### config.mk
export PLATFORM = asap7
export DESIGN_NAME = fetch_buffer_flat
export DESIGN_NICKNAME = d
export VERILOG_FILES = /design/src/rtl/fetch_pkg.sv /design/src/rtl/fetch_buffer_if.sv /design/src/rtl/fetch_fifo.sv /design/src/rtl/fetch_buffer.sv /design/src/flat_wrapper.sv
export SDC_FILE = /design/constraint.sdc
export NUM_CORES = 1
export LEC_CHECK = 0
export BUFFER_PORTS_ARGS = -buffer_cell BUFx2_ASAP7_75t_R
export CAP_MARGIN = 20
export CORE_ASPECT_RATIO = 0.5
export CORE_MARGIN = 1
export CORE_UTILIZATION = 41
export CORNER = BC
export CTS_CLUSTER_DIAMETER = 5
export CTS_CLUSTER_SIZE = 12
export DETAILED_ROUTE_END_ITERATION = 10
export GPL_TIMING_DRIVEN = 0
export PLACE_DENSITY = 0.68
export SLEW_MARGIN = 20
export SYNTH_ARGS = -nofsm -noshare
export SYNTH_HDL_FRONTEND = slang
export SYNTH_SLANG_ARGS = --single-unit
### constraint.sdc
# times in ps, capacitances in fF
create_clock -name clk -period 454 [get_ports clk]
set_clock_uncertainty 15 [all_clocks]
set_input_delay 45.4 -clock clk [delete_from_list [all_inputs] [get_ports clk]]
set_output_delay 45.4 -clock clk [all_outputs]
set_load 0.5 [all_outputs]
### src/rtl/fetch_pkg.sv
// rtl/fetch_pkg.sv - shared entry type, constants and helpers for the fetch buffer
package fetch_pkg;

  localparam logic [31:0] NOP_INSTR   = 32'h0000_0013;
  localparam int          INSTR_BYTES = 4;

  typedef struct packed {
    logic [31:0] instr;
    logic [31:0] pc;
  } fetch_entry_t;

  // Redirect targets are forced onto a word boundary before fetch resumes.
  function automatic logic [31:0] word_align(input logic [31:0] addr);
    return {addr[31:2], 2'b00};
  endfunction

endpackage

### src/rtl/fetch_buffer_if.sv
// rtl/fetch_buffer_if.sv - imem, redirect and decode-side signal bundle of the fetch buffer
interface fetch_buffer_if #(
  parameter int DEPTH = 4
);

  localparam int CW = $clog2(DEPTH + 1);

  // instruction ROM side
  logic          imem_req;
  logic [31:0]   imem_addr;
  logic [31:0]   imem_rdata;

  // execute-stage redirect
  logic          redirect_valid;
  logic [31:0]   redirect_pc;

  // decode side
  logic          out_valid;
  logic          out_ready;
  logic [31:0]   out_instr;
  logic [31:0]   out_pc;
  logic [CW-1:0] count;

  // the fetch buffer itself
  modport master (
    output imem_req, imem_addr, out_valid, out_instr, out_pc, count,
    input  imem_rdata, redirect_valid, redirect_pc, out_ready
  );

  // the surrounding core / ROM
  modport slave (
    input  imem_req, imem_addr, out_valid, out_instr, out_pc, count,
    output imem_rdata, redirect_valid, redirect_pc, out_ready
  );

endinterface

### src/rtl/fetch_fifo.sv
// rtl/fetch_fifo.sv - synchronous FIFO of {instr, pc} entries with flush priority over push/pop
module fetch_fifo
  import fetch_pkg::*;
#(
  parameter int DEPTH = 4
) (
  input  logic                         clk,
  input  logic                         rst,
  input  logic                         flush,
  input  logic                         push,
  input  fetch_entry_t                 push_data,
  input  logic                         pop,
  output fetch_entry_t                 head,
  output logic [$clog2(DEPTH+1)-1:0]   count
);

  localparam int CW = $clog2(DEPTH + 1);
  localparam int AW = $clog2(DEPTH);

  fetch_entry_t   mem [DEPTH];
  logic [AW-1:0]  wr_ptr;
  logic [AW-1:0]  rd_ptr;

  // Pointers wrap naturally because DEPTH is a power of two; flush empties in one edge.
  always_ff @(posedge clk) begin
    if (rst || flush) begin
      wr_ptr <= '0;
      rd_ptr <= '0;
      count  <= '0;
    end else begin
      if (push) begin
        wr_ptr <= wr_ptr + AW'(1);
      end
      if (pop) begin
        rd_ptr <= rd_ptr + AW'(1);
      end
      if (push && !pop) begin
        count <= count + CW'(1);
      end else if (!push && pop) begin
        count <= count - CW'(1);
      end
    end
  end

  // Entry storage; a flushed push never lands.
  always_ff @(posedge clk) begin
    if (!rst && !flush && push) begin
      mem[wr_ptr] <= push_data;
    end
  end

  assign head = mem[rd_ptr];

endmodule

### src/rtl/fetch_buffer.sv
// rtl/fetch_buffer.sv - fetch PC, single outstanding imem read and decode queue; FETCH_BUF_BYPASS_EN adds response bypass
module fetch_buffer
  import fetch_pkg::*;
#(
  parameter int          DEPTH    = 4,
  parameter logic [31:0] RESET_PC = 32'h0000_0000
) (
  input  logic           clk,
  input  logic           rst,
  fetch_buffer_if.master bus
);

  localparam int CW = $clog2(DEPTH + 1);
  localparam int OW = CW + 1;

  logic [31:0]   fetch_pc;
  logic [31:0]   inflight_pc;
  logic          inflight;

  logic [CW-1:0] fifo_count;
  fetch_entry_t  fifo_head;
  fetch_entry_t  rsp_entry;
  logic          fifo_empty;
  logic          fifo_push;
  logic          fifo_pop;

  logic          bypass;
  logic          out_valid_c;
  logic          pop;
  logic          issue;
  logic [OW-1:0] occupancy;

  assign fifo_empty      = (fifo_count == '0);
  assign rsp_entry.instr = bus.imem_rdata;
  assign rsp_entry.pc    = inflight_pc;

`ifdef FETCH_BUF_BYPASS_EN
  assign bypass = !rst && fifo_empty && inflight && !bus.redirect_valid;
`else
  assign bypass = 1'b0;
`endif

  // Decode sees the FIFO head first, otherwise a bypassed response, otherwise a NOP bubble.
  always_comb begin
    out_valid_c   = 1'b0;
    bus.out_instr = NOP_INSTR;
    bus.out_pc    = 32'h0;
    if (!rst && !fifo_empty) begin
      out_valid_c   = 1'b1;
      bus.out_instr = fifo_head.instr;
      bus.out_pc    = fifo_head.pc;
    end else if (bypass) begin
      out_valid_c   = 1'b1;
      bus.out_instr = rsp_entry.instr;
      bus.out_pc    = rsp_entry.pc;
    end
  end

  assign bus.out_valid = out_valid_c;
  assign bus.count     = fifo_count;

  // A redirect kills the handshake, so nothing is consumed in that cycle.
  assign pop      = out_valid_c && bus.out_ready && !bus.redirect_valid;
  assign fifo_pop = pop && !fifo_empty;

  // A bypassed response that decode takes right away never occupies a slot.
  assign fifo_push = inflight && !bus.redirect_valid && !(bypass && pop);

  // Credit: entries held plus the one read in flight, minus what leaves this cycle.
  assign occupancy = OW'(fifo_count) + OW'(inflight) - OW'(pop);
  assign issue     = !rst && !bus.redirect_valid && (occupancy < OW'(DEPTH));

  assign bus.imem_req  = issue;
  assign bus.imem_addr = fetch_pc;

  // Fetch PC and the single outstanding-read tracker; redirect beats everything but reset.
  always_ff @(posedge clk) begin
    if (rst) begin
      fetch_pc    <= RESET_PC;
      inflight    <= 1'b0;
      inflight_pc <= 32'h0;
    end else if (bus.redirect_valid) begin
      fetch_pc <= word_align(bus.redirect_pc);
      inflight <= 1'b0;
    end else begin
      inflight <= issue;
      if (issue) begin
        inflight_pc <= fetch_pc;
        fetch_pc    <= fetch_pc + 32'(INSTR_BYTES);
      end
    end
  end

  fetch_fifo #(
    .DEPTH (DEPTH)
  ) u_fifo (
    .clk       (clk),
    .rst       (rst),
    .flush     (bus.redirect_valid),
    .push      (fifo_push),
    .push_data (rsp_entry),
    .pop       (fifo_pop),
    .head      (fifo_head),
    .count     (fifo_count)
  );

endmodule

### src/flat_wrapper.sv
// flat-port wrapper written by rule: the top's interface ports become plain ports
module fetch_buffer_flat import fetch_pkg::*;
#(
  parameter int          DEPTH    = 4,
  parameter logic [31:0] RESET_PC = 32'h0000_0000
)
  (clk, rst, bus_imem_req, bus_imem_addr, bus_out_valid, bus_out_instr, bus_out_pc, bus_count, bus_imem_rdata, bus_redirect_valid, bus_redirect_pc, bus_out_ready);
  fetch_buffer_if #(.DEPTH(DEPTH)) bus_i ();
  input  logic clk;
  input  logic rst;
  output wire logic [$bits(bus_i.imem_req)-1:0] bus_imem_req;
  output wire logic [$bits(bus_i.imem_addr)-1:0] bus_imem_addr;
  output wire logic [$bits(bus_i.out_valid)-1:0] bus_out_valid;
  output wire logic [$bits(bus_i.out_instr)-1:0] bus_out_instr;
  output wire logic [$bits(bus_i.out_pc)-1:0] bus_out_pc;
  output wire logic [$bits(bus_i.count)-1:0] bus_count;
  input wire logic [$bits(bus_i.imem_rdata)-1:0] bus_imem_rdata;
  input wire logic [$bits(bus_i.redirect_valid)-1:0] bus_redirect_valid;
  input wire logic [$bits(bus_i.redirect_pc)-1:0] bus_redirect_pc;
  input wire logic [$bits(bus_i.out_ready)-1:0] bus_out_ready;
  assign bus_imem_req = bus_i.imem_req;
  assign bus_imem_addr = bus_i.imem_addr;
  assign bus_out_valid = bus_i.out_valid;
  assign bus_out_instr = bus_i.out_instr;
  assign bus_out_pc = bus_i.out_pc;
  assign bus_count = bus_i.count;
  assign bus_i.imem_rdata = bus_imem_rdata;
  assign bus_i.redirect_valid = bus_redirect_valid;
  assign bus_i.redirect_pc = bus_redirect_pc;
  assign bus_i.out_ready = bus_out_ready;
  fetch_buffer #(.DEPTH(DEPTH), .RESET_PC(RESET_PC)) u_core (.clk(clk), .rst(rst), .bus(bus_i));
endmodule
Word level (Yosys, flattened, before mapping):

Memory sizes are Yosys's and may differ from the RTL's. A register that Yosys moved wholly into a read port is not among the register bits.
Index checks and enable logic that the tools add are counted.
W data, S select, Z words.

* RAM bits: 256
* output and inout bits: 101
* logic and storage cells: 49
* memories kept: 1
* bits in registers: 72
* bits of input ports: 68

* $add $sub $neg: 7
* multiplexer cells: 11
* bitwise gates (word level): 1
* order comparisons: 1
* reductions and logical operators: 21

Memory list
* u_core.u_fifo.mem: depth 4, width 64, read ports 1, clocked after Yosys merged registers in 1, wr ports 1, RTL line fetch_fifo.sv:20 `fetch_entry_t mem [DEPTH];`

Operators by type and width (count)
* $mux W32: 4
* $add A32 B3 Y32 const B: 1
* $logic_and A1 B1 Y1: 10
* $mux W3: 2
* $logic_not A1 Y1: 5
* $add A2 B1 Y2 const B: 2
* $add A3 B1 Y4: 1
* $lt A4 B3 Y1 const B: 1
* $mux W2: 2
* $reduce_bool A2 Y1: 2
* $sub A4 B1 Y4: 1
* $add A3 B1 Y3 const B: 1
* $logic_not A3 Y1: 1
* $mux W1: 3
* $sub A3 B1 Y3 const B: 1
* $reduce_and A2 Y1: 1
* $reduce_or A2 Y1: 1
* $logic_or A1 B1 Y1: 1
* $not A1 Y1: 1

Longest topological paths before layout:

Gate-level depths: netlist (run 1).

* depth after elaboration: 11
* gate-level depth with buffers: 11
* gate-level depth less buffers: 9

By module:

From an unflattened synthesis (run 1), not the netlist that was laid out.

* cell total of the unflattened synthesis: 1855
* area total of the unflattened synthesis: 229.693 um^2

By module, submodules not included
* fetch_fifo: sequential area each 77.274 um^2, times used 1, area an instance 173.385 um^2, cells an instance 1364
* fetch_buffer: sequential area each 17.788 um^2, times used 1, area an instance 56.308 um^2, cells an instance 491

Worst setup path after synthesis (run 1):

OpenSTA, ideal clock, no wires.

* kind: input -> register
* start point: input rst
* end point: register u_core.u_fifo.count[2]
* path buffers: 2
* data arrival time: 257.9 ps
* stages on the path: 11
* required time: 424.0 ps
* library setup time: 15.0 ps
* slack: 166.1 ps
* cells stage by stage: BUFx2 NOR2x1 BUFx2 NAND3x1 INVx1 OR3x1 FAx1 AND5x1 AO21x1 XNOR2x2 AND2x2

* word-level cells in the longest chain between the ends: 9
* elaborated cells between the ends (all ways): 12
* those cells by class: 2 x mux; 10 x reduce/logical

Ends and longest elaborated chain
* start: declaration: RTL line flat_wrapper.sv:10 `input logic rst;`
* $logic_not A1 Y1: RTL line fetch_buffer.sv:48 `if (!rst && !fifo_empty) begin`
* $logic_and A1 B1 Y1: RTL line fetch_buffer.sv:48
* $mux W1: RTL line fetch_buffer.sv:48
* $logic_and A1 B1 Y1 (2 in series): RTL line fetch_buffer.sv:63 `assign pop = out_valid_c && bus.out_ready && !bus.redirect_valid;`
* $logic_and A1 B1 Y1: RTL line fetch_buffer.sv:64 `assign fifo_pop = pop && !fifo_empty;`
* $logic_not A1 Y1: RTL line fetch_fifo.sv:37 `if (push && !pop) begin`
* $logic_and A1 B1 Y1: RTL line fetch_fifo.sv:37
* $mux W3 or $reduce_bool A2 Y1 (tied branches)
* end signal: assignment: RTL line fetch_fifo.sv:38 `count <= count + CW'(1);`
* end signal: assignment: RTL line fetch_fifo.sv:40 `count <= count - CW'(1);`
* end: declaration: RTL line fetch_fifo.sv:14 `output logic [$clog2(DEPTH+1)-1:0] count`

Several ways; a longest one is shown, not always the timed one.
A chain may end at the register's enable or synchronous reset.

Final worst setup path (run 1):

* start point: register u_core.inflight
* end point: output bus_imem_req

* word-level cells in the longest chain between the ends: 4

Ends and longest elaborated chain
* start: declaration: RTL line fetch_buffer.sv:18 `logic inflight;`
* start signal: assignment: RTL line fetch_buffer.sv:86 `inflight <= issue;`
* $add A3 B1 Y4: RTL line fetch_buffer.sv:70 `assign occupancy = OW'(fifo_count) + OW'(inflight) - OW'(pop);`
* $sub A4 B1 Y4: RTL line fetch_buffer.sv:70
* $lt A4 B3 Y1: RTL line fetch_buffer.sv:71 `assign issue = !rst && !bus.redirect_valid && (occupancy < OW'(DEPTH));`
* $logic_and A1 B1 Y1: RTL line fetch_buffer.sv:71
* end: declaration: RTL line flat_wrapper.sv:11 `output wire logic [$bits(bus_i.imem_req)-1:0] bus_imem_req;`

No other way between the ends.

==> flow_metrics.env, run 1 <==
export IMPL_r2r_start="u_core.inflight"
export IMPL_synth_common_cells="DFFHQNx1 (318), NAND2x1 (232), INVx1 (195)"
export IMPL_outcome="complete, no violations"
export IMPL_firstDrtPassIters=4
export IMPL_synth_async_reset_ratio_pct=0
export IMPL_peakVddDrop_v=0.00494
export IMPL_cp_end_kind="primary output"
export IMPL_p_sw_uw=735
export IMPL_ys_warn_count=1
export IMPL_port_buffers=161
export IMPL_clk_latency_ps=68
export IMPL_hold_path_startpoint="bus_imem_rdata[11]"
export IMPL_setup_slack_ps=94.8
export IMPL_fp_dieArea_um2=629
export IMPL_clock_path_buffers=3
export IMPL_drt_initial_drc_count=272
export IMPL_nets=2109
export IMPL_gp_congestion=0.564
export IMPL_worstSetupStartpointType="register"
export IMPL_cts_buffers=35
export IMPL_finalSetupTns_ps=0
export IMPL_fin_crit_sh_pct=79.1
export IMPL_rows=59
export IMPL_synth_largest_area_cell="DFFHQNx1"
export IMPL_cts_root_buf="BUFx8"
export IMPL_vias_per_cell=7.38
export IMPL_setup_violations=0
export IMPL_grt_max_degree=13
export IMPL_reg2reg_to="u_core.bus.imem_addr[16]"
export IMPL_place_inst=2033
export IMPL_hold_viol=0
export IMPL_timing_final_crit_period_ps=359
export IMPL_route_detailed_wl_per_inst_um=2.40
export IMPL_path_class="reg -> out"
export IMPL_syn_area_per_cell_um2=0.126
export IMPL_drt_wl_total_um=5280
export IMPL_synth_seq_cells=318
export IMPL_cp_required_ps=394
export IMPL_power_frac_comb_pct=14.9
export IMPL_synth_cells=1721
export IMPL_grt_pass1_wl_um=7960
export IMPL_synthToLayoutAreaGrowth_pct=17.6
export IMPL_ys_flop_type="DFFHQNx1"
export IMPL_dpl_worst_slack_ps=145
export IMPL_hold_class="in -> reg"
export IMPL_crit_arrival_ps=299
export IMPL_syn_area_um2=216
export IMPL_slew_headroom_pct=82.6
export IMPL_min_to="u_core.u_fifo.mem[2][43]"
export IMPL_fillers=2718
export IMPL_clockPowerShare_pct=41.1
export IMPL_place_area_um2=233
export IMPL_fp_dieH_um=18.2
export IMPL_swShare_pct=24.2
export IMPL_power_density_nw_per_um2=12000
export IMPL_yosysMostFrequentCell="DFFHQNx1"
export IMPL_grt_overflow_total=0
export IMPL_die_w_um=34.5
export IMPL_grt_pass1_vias=14800
export IMPL_worstPathMaxFanout=10
export IMPL_design_area_um2=254
export IMPL_p_int_mw=2.31
export IMPL_clkTransAtPathRegs_ps=11
export IMPL_cts_resized=0
export IMPL_antenna_left=0
export IMPL_htree_levels=2
export IMPL_seqPwrFrac_pct=44.0
export IMPL_initial_core_util_pct=41.9
export IMPL_ys_seq_area_share_pct=42.8
export IMPL_netlist_cell_type_count=42
export IMPL_hold_slack_ps=1.99
export IMPL_hold_depth=4
export IMPL_io_pins=169
export IMPL_drive_gt1_share_pct=45.6
export IMPL_rsz0062_at_grt="false"
export IMPL_fmax_ghz=2.78
export IMPL_reg2reg_depth=10
export IMPL_grt_usage_pct=9.86
export IMPL_r2r_setup_slack_ps=185
export IMPL_diodes=0
export IMPL_cts_tree="done"
export IMPL_drv_slew=0
export IMPL_vias=16200
export IMPL_maxCapViolCount=0
export IMPL_drc=0
export IMPL_cts_sinks=318
export IMPL_stdcell_count=2201
export IMPL_core_area_um2=517
export IMPL_netlist_area_leader_share_pct=42.8
export IMPL_leakage_nw=174
export IMPL_ys_top_cells_by_area="DFFHQNx1 (43%), NAND2x1 (9.4%), OA21x2 (9.1%), OA211x2 (8.3%), AO21x1 (5.8%)"
export IMPL_place_hpwl_um=3690
export IMPL_worst_pin_slew_ps=55.7
-- placed cells by master (no fill, tap or decap), drive strengths merged, types with 34 or more instances in the layout --
| cell | count |
|---|---|
| OA21 | 192 |
| NOR2 | 92 |
| BUF | 463 |
| OR3 | 34 |
| OA211 | 154 |
| INV | 202 |
| DFFHQN | 318 |
| AO21 | 143 |
| AND2 | 99 |
| NAND2 | 232 |
-- layout make-up --
type                    count  area [µm²]  area share (%)
plain buffers             140        10.5            4.13
clock buffers              44        12.5            4.91
clock inverters             6       0.714           0.281
inverters                 196        8.59            3.38
multi-input cells        1066         105            41.1
flip-flops and latches    318        92.7            36.4
well taps                 148        4.32            1.70
tie cells                   4       0.175          0.0688
repair buffers            279        20.3            7.99
-- through the flow --
step	util [%]	power [mW]
after floorplan	-	1.72
after global placement	45.0	1.79
after detailed placement	45.0	1.79
after CTS	49.2	3.05
after global routing	49.2	3.11
final	49.2	3.04
-- power groups by stage --
stage	clock (mW)	combinational [mW]	sequential [mW]
finish	1.25	0.454	1.34
global route	1.29	0.477	1.34
CTS	1.25	0.455	1.34
detailed placement	0	0.430	1.36
global placement	0	0.428	1.36
floorplan	0	0.365	1.35
-- kinds of logic (layout without fill, tap and decap cells) --
group	count (synthesis)	count (layout)	synth area share, %
compound gates	559	559	27.2
xor+xnor	7	7	0.526
fa+ha+maj	1	1	0.0943
buf+inv	336	665	8.82
flops	318	318	42.8
other cells	1	4	0.0202
simple gates	499	499	20.5
-- metal layers --
metal | wire length [µm] | vias to the layer above | track usage [%]
M7 | 0 | - | 0
M6 | 0 | 0 | 0
M5 | 179 | 0 | 2.33
M4 | 382 | 197 | 1.96
M3 | 2560 | 839 | 20.2
M2 | 2150 | 8874 | 23.4
M1 | - | 6330 | -
-- state kept, by name (all words and copies together), names as in the netlist, named ones only --
register              flops
u_core.bus.imem_addr     30
u_core.inflight           1
u_core.inflight_pc       30
u_core.u_fifo.count       3
u_core.u_fifo.mem       248
u_core.u_fifo.rd_ptr      2
u_core.u_fifo.wr_ptr      2
-- worst max-delay path: stages, from the launching register on --
cell and delay (ps):
DFFHQNx1 39, BUFx2 26, AND4x1 27, OAI21x1 20
INVx2 15, BUFx2 26, BUFx3 24, BUFx3 26
BUFx2 17
-- how the worst max path moves through the flow --
stage | from | endpoint | slack, ps | cells after the start
floorplan | rst | u_core.u_fifo.count[2] | 166 | 11
global placement | rst | u_core.u_fifo.count[2] | 147 | 11
detailed placement | rst | u_core.u_fifo.count[2] | 145 | 11
CTS | u_core.inflight | bus_imem_req | 97 | 8
global route | u_core.inflight | bus_imem_req | 87 | 8
finish | u_core.inflight | bus_imem_req | 95 | 8
-- timing repair --
item / in CTS / in global routing
hold buffers: 115 / 3
setup buffers: 0 / 0
endpoints found under the hold margin: 158 / 4
Note: power is estimated with default switching activity, not from simulation.
==> run 2: changes to the inputs <==
--- a/config.mk
+++ b/config.mk
@@ -15,7 +15,7 @@
 export CTS_CLUSTER_SIZE = 12
 export DETAILED_ROUTE_END_ITERATION = 10
 export GPL_TIMING_DRIVEN = 0
-export PLACE_DENSITY = 0.68
+export PLACE_DENSITY = 0.7
 export SLEW_MARGIN = 20
 export SYNTH_ARGS = -nofsm -noshare
 export SYNTH_HDL_FRONTEND = slang
==> constraint.sdc (replaced) <==
# times in ps, capacitances in fF
create_clock -name clk -period 310 [get_ports clk]
set_clock_uncertainty 15 [all_clocks]
set_input_delay 31 -clock clk [delete_from_list [all_inputs] [get_ports clk]]
set_output_delay 31 -clock clk [all_outputs]
set_load 0.5 [all_outputs]
==> run 2 against run 1 <==
  * First-iteration DRC count grew 21%
  * Clock power grew 50%
  * Clock-buffer cell count grew 8
  * Via count grew 2.9%
  * Routed wire length shrank 0.72%
  * Sequential power grew 46%
  * Worst hold slack gained 0.44 ps
  * Sequential share of layout area shrank 1.1 points
  * Final cell count grew 4.9%
  * Die area is the same
  * Power grew 50%
  * Final area grew 3.3%
==> flow_metrics.env, run 2 (synthesized netlist as in run 1, its figures left out) <==
export IMPL_outcome="complete, no violations"
export IMPL_core_area_um2=517
export IMPL_io_pins=169
export IMPL_initial_core_util_pct=41.9
export IMPL_drt_initial_drc_count=328
export IMPL_r2r_setup_slack_ps=41
export IMPL_drt_wl_total_um=5240
export IMPL_antenna_left=0
export IMPL_grt_usage_pct=9.79
export IMPL_rows=59
export IMPL_port_buffers=161
export IMPL_nets=2211
export IMPL_vias_per_cell=7.24
export IMPL_hold_class="in -> reg"
export IMPL_top_register="u_core.u_fifo.mem"
export IMPL_drc=0
export IMPL_reg2reg_to="u_core.u_fifo.count[2]"
export IMPL_p_int_mw=3.47
export IMPL_slew_headroom_pct=82.6
export IMPL_power_density_nw_per_um2=17300
export IMPL_design_area_um2=263
export IMPL_swShare_pct=23.8
export IMPL_min_to="u_core.u_fifo.mem[0][51]"
export IMPL_clockPowerShare_pct=41.0
export IMPL_place_hpwl_um=3670
export IMPL_gp_congestion=0.561
export IMPL_wl_m3_um=2550
export IMPL_place_inst=2033
export IMPL_crit_arrival_ps=255
export IMPL_fillers=2680
export IMPL_finalSetupTns_ps=0
export IMPL_cts_root_buf="BUFx8"
export IMPL_clkTransAtPathRegs_ps=9
export IMPL_hold_path_startpoint="bus_imem_rdata[19]"
export IMPL_htree_levels=2
export IMPL_cp_required_ps=264
export IMPL_timing_final_crit_period_ps=301
export IMPL_largest_reg_flops=248
export IMPL_power_frac_comb_pct=15.9
export IMPL_firstDrtPassIters=4
export IMPL_fin_crit_sh_pct=97.1
export IMPL_cts_tree="done"
export IMPL_fp_dieArea_um2=629
export IMPL_grt_max_degree=20
export IMPL_r2r_start="u_core.u_fifo.count[0]"
export IMPL_total_power_mw=4.55
export IMPL_stdcell_count=2308
export IMPL_clock_path_buffers=3
export IMPL_die_w_um=34.5
export IMPL_drv_slew=0
export IMPL_clk_latency_ps=67
export IMPL_cts_buffers=36
export IMPL_drive_gt1_share_pct=48.4
export IMPL_cts_sinks=318
export IMPL_worstPathMaxFanout=10
export IMPL_grt_overflow_total=0
export IMPL_p_sw_mw=1.08
export IMPL_hold_depth=5
export IMPL_synthToLayoutAreaGrowth_pct=21.4
export IMPL_leakage_nw=180
export IMPL_grt_pass1_vias=15300
export IMPL_grt_pass1_wl_um=7980
export IMPL_m2_length_um=2090
export IMPL_seqPwrFrac_pct=43.1
export IMPL_worstSetupStartpointType="register"
export IMPL_mostFrequentLayoutCells="BUFx2 (512), DFFHQNx1 (317), NAND2x1 (232)"
export IMPL_peakVddDrop_v=0.00613
export IMPL_maxCapViolCount=0
export IMPL_route_m4_wl_um=409
export IMPL_final_common_cell="BUFx2"
export IMPL_place_area_um2=233
export IMPL_setup_violations=0
export IMPL_fmax_ghz=3.32
export IMPL_worst_pin_slew_ps=55.8
export IMPL_hold_viol=0
export IMPL_reg2reg_depth=10
export IMPL_diodes=0
export IMPL_fp_dieH_um=18.2
export IMPL_vias=16700
export IMPL_route_detailed_wl_per_inst_um=2.27
export IMPL_cp_end_kind="primary output"
export IMPL_path_class="reg -> out"
[run 2: how the worst max path moves through the flow]
stage / slack (ps) / endpoint / start
after floorplan: 37 / u_core.u_fifo.count[2] / rst
after global placement: 18 / u_core.u_fifo.count[2] / rst
after detailed placement: 18 / u_core.u_fifo.count[2] / rst
after CTS: 2 / bus_imem_req / u_core.u_fifo.count[0]
after global routing: -0.02 / bus_out_instr[16] / u_core.u_fifo.count[0]
final: 9 / bus_out_pc[17] / u_core.u_fifo.count[0]
[run 2: metrics by stage]
step           hold WS (ps)  worst slack, ps  utilization [%]
2_1_floorplan          18.5             36.5                -
5_1_grt               0.381          -0.0172             50.8
6_report               2.43             8.84             50.8
3_5_place_dp           22.6             17.7             45.0
4_1_cts               0.631             1.93             50.8
3_3_place_gp           22.3             17.9             45.0
[run 2: what timing repair did]
item | 4_1_cts | 5_1_grt
setup endpoints to repair | 35 | 18
setup buffers | 0 | 2
resized for setup | 5 | 3
endpoints found under the hold margin | 166 | 0
hold buffers | 218 | 0
[run 2: power groups by stage]
stage	Clock [mW]	Sequential (mW)	Combinational (mW)
5_1_grt	1.92	1.97	0.755
4_1_cts	1.87	1.96	0.720
2_1_floorplan	0	1.98	0.534
6_report	1.87	1.96	0.723
3_3_place_gp	0	2.00	0.627
3_5_place_dp	0	2.00	0.631
[run 2: final cells by class]
type	count	area, µm²	area share, %
clock inverters	4	0.569	0.216
repair buffers	381	27.8	10.6
clock buffers	52	13.4	5.11
well taps	148	4.32	1.64
flip-flops and latches	318	92.7	35.3
tie cells	4	0.175	0.0666
multi-input cells	1066	105	39.8
plain buffers	139	10.6	4.02
inverters	196	8.59	3.27
[run 2: metal layers]
layer	share of wire [%]	vias up	GRT usage (%)
M1	-	6539	-
M2	40	9052	22.8
M3	49	897	20.2
M4	7.8	218	2.02
M5	3.7	2	2.54
M6	0	0	0
M7	0	-	0
[run 2: worst max-delay path, stage by stage, from the launching register on]
cell	delay, ps
DFFHQNx2	48
BUFx3	18
NAND3x1	16
AND2x2	31
BUFx2	32
OA21x2	22
BUFx2	13
==> run 3: changes to the inputs <==
--- a/config.mk
+++ b/config.mk
@@ -16,6 +16,7 @@
 export DETAILED_ROUTE_END_ITERATION = 10
 export GPL_TIMING_DRIVEN = 0
 export PLACE_DENSITY = 0.7
+export RECOVER_POWER = 25
 export SLEW_MARGIN = 20
 export SYNTH_ARGS = -nofsm -noshare
 export SYNTH_HDL_FRONTEND = slang
==> run 3 against run 2 <==
  * Flip-flop and latch count did not move
  * Sequential share of layout area barely moved
  * Register-to-register slack barely moved
  * Fmax barely moved
  * First-iteration DRC count rose by 2.1%
  * Via count rose by 0.30%
  * Critical path type unchanged
  * Critical endpoint is now bus_imem_req
  * Largest power group unchanged
==> flow_metrics.env, run 3 (synthesized netlist as in run 1, its figures left out) <==
export IMPL_worstPathMaxFanout=19
export IMPL_htree_levels=2
export IMPL_clockPowerShare_pct=41.0
export IMPL_peakVddDrop_v=0.00610
export IMPL_grt_overflow_total=0
export IMPL_drt_initial_drc_count=335
export IMPL_rows=59
export IMPL_path_class="reg -> out"
export IMPL_drive_gt1_share_pct=48.4
export IMPL_cp_num_buf_inv=4
export IMPL_clk_latency_ps=67
export IMPL_gp_congestion=0.561
export IMPL_vias=16800
export IMPL_timing_final_crit_period_ps=301
export IMPL_mostFrequentLayoutCells="BUFx2 (514), DFFHQNx1 (317), NAND2x1 (232)"
export IMPL_fmax_ghz=3.32
export IMPL_diodes=0
export IMPL_maxCapViolCount=0
export IMPL_initial_core_util_pct=41.9
export IMPL_clock_path_buffers=3
export IMPL_fin_crit_sh_pct=97.1
export IMPL_cts_root_buf="BUFx8"
export IMPL_clkTransAtPathRegs_ps=9
export IMPL_cp_required_ps=264
export IMPL_setup_slack_ps=9.05
export IMPL_grt_pass1_vias=15300
export IMPL_slowest_delay_ps=48
export IMPL_leakage_nw=179
export IMPL_grt_usage_pct=9.79
export IMPL_finalSetupTns_ps=0
export IMPL_stdcell_count=2308
export IMPL_grt_max_degree=20
export IMPL_top_register="u_core.u_fifo.mem"
export IMPL_swShare_pct=23.7
export IMPL_largest_reg_flops=248
export IMPL_final_common_cell="BUFx2"
export IMPL_cts_buffers=36
export IMPL_hold_viol=0
export IMPL_grt_pass1_wl_um=7980
export IMPL_hold_class="in -> reg"
export IMPL_worstSetupStartpointType="register"
export IMPL_firstDrtPassIters=4
export IMPL_fillers=2684
export IMPL_vias_per_cell=7.26
export IMPL_core_area_um2=517
export IMPL_crit_chain="OR4x1 > AND2x2 > OAI21x1 > INVx2 > BUFx6f > BUFx4f > BUFx2"
export IMPL_drv_slew=0
export IMPL_io_pins=169
export IMPL_crit_slowest_cell="DFFHQNx2"
export IMPL_place_hpwl_um=3670
export IMPL_power_frac_comb_pct=15.9
export IMPL_p_int_mw=3.47
export IMPL_route_detailed_wl_per_inst_um=2.27
export IMPL_cpLargestDelayFamily="buffers and inverters"
export IMPL_power_density_nw_per_um2=17300
export IMPL_worst_pin_slew_ps=55.7
export IMPL_cts_sinks=318
export IMPL_fp_dieArea_um2=629
export IMPL_crit_arrival_ps=255
export IMPL_outcome="complete, no violations"
export IMPL_dpl_worst_slack_ps=17.7
export IMPL_p_sw_mw=1.08
export IMPL_seqPwrFrac_pct=43.1
export IMPL_drt_wl_total_um=5240
export IMPL_fp_dieH_um=18.2
export IMPL_slew_headroom_pct=82.6
export IMPL_die_w_um=34.5
export IMPL_cp_end_kind="primary output"
export IMPL_setup_violations=0
export IMPL_antenna_left=0
export IMPL_place_inst=2033
export IMPL_port_buffers=161
export IMPL_synthToLayoutAreaGrowth_pct=21.4
export IMPL_nets=2211
export IMPL_drc=0
export IMPL_cts_tree="done"
## run 3: changes by cell type in the layout (fill, tap and decap cells not counted)
cell,previous run,this run
BUFx6f,4,3
BUFx2,512,514
BUFx4f,10,9
## run 3: worst paths after layout
path              cells after the start                       end                startpoint  slack [ps]
hold / removal                        5  u_core.u_fifo.mem[0][51]        bus_imem_rdata[19]           2
setup reg to reg                     10    u_core.u_fifo.count[2]    u_core.u_fifo.count[0]          41
setup / recovery                      7              bus_imem_req    u_core.u_fifo.count[0]           9
hold reg to reg                       1    u_core.inflight_pc[30]  u_core.bus.imem_addr[30]          21
## run 3: layer usage
metal / GRT usage [%] / routed length [µm] / part of all wire (%)
M6: 0 / 0 / 0
M2: 22.8 / 2080 / 40
M7: 0 / 0 / 0
M5: 2.54 / 192 / 3.7
M4: 2.02 / 420 / 8.0
M3: 20.2 / 2550 / 49
## run 3: through the flow
step           instance area, µm²  hold WS, ps  utilization, %  power [mW]
3_5_place_dp                  233         22.6            45.0        2.63
3_3_place_gp                  233         22.3            45.0        2.62
4_1_cts                       262        0.631            50.8        4.55
6_report                      263         2.31            50.8        4.55
5_1_grt                       263        0.381            50.8        4.65
2_1_floorplan                 217         18.5               -        2.52
## run 3: final cells by class
class,count,area [µm²],share of cell area (%)
Clock inverter,4,0.569,0.217
Tap cell,148,4.32,1.64
Buffer,139,10.4,3.98
Timing Repair Buffer,381,27.8,10.6
Inverter,196,8.59,3.27
Multi-Input combinational cell,1066,105,39.8
Sequential cell,318,92.7,35.3
Tie cell,4,0.175,0.0666
Clock buffer,52,13.4,5.11
## run 3: what timing repair did
action / CTS / global route
setup buffers: 0 / 2
gates cloned: 0 / 0
endpoints found under the hold margin: 166 / 0
setup endpoints to repair: 35 / 18
gates resized for setup: 5 / 3
hold buffers: 218 / 0
## run 3: power groups by stage
stage                     Clock [mW]  Sequential, mW  Combinational, mW
after floorplan                    0            1.98              0.534
final                           1.87            1.96              0.722
after CTS                       1.87            1.96              0.720
after global placement             0            2.00              0.627
after global routing            1.92            1.97              0.755
after detailed placement           0            2.00              0.631
## run 3: worst reg2reg max path, delay by kind of cell (launching register included)
| kind | cells | stage delay (ps) |
|---|---|---|
| simple gates | 5 | 114 |
| flops | 1 | 47 |
| buf+inv | 2 | 28 |
| fa+ha+maj | 1 | 23 |
| xor+xnor | 1 | 21 |
| compound gates | 1 | 14 |
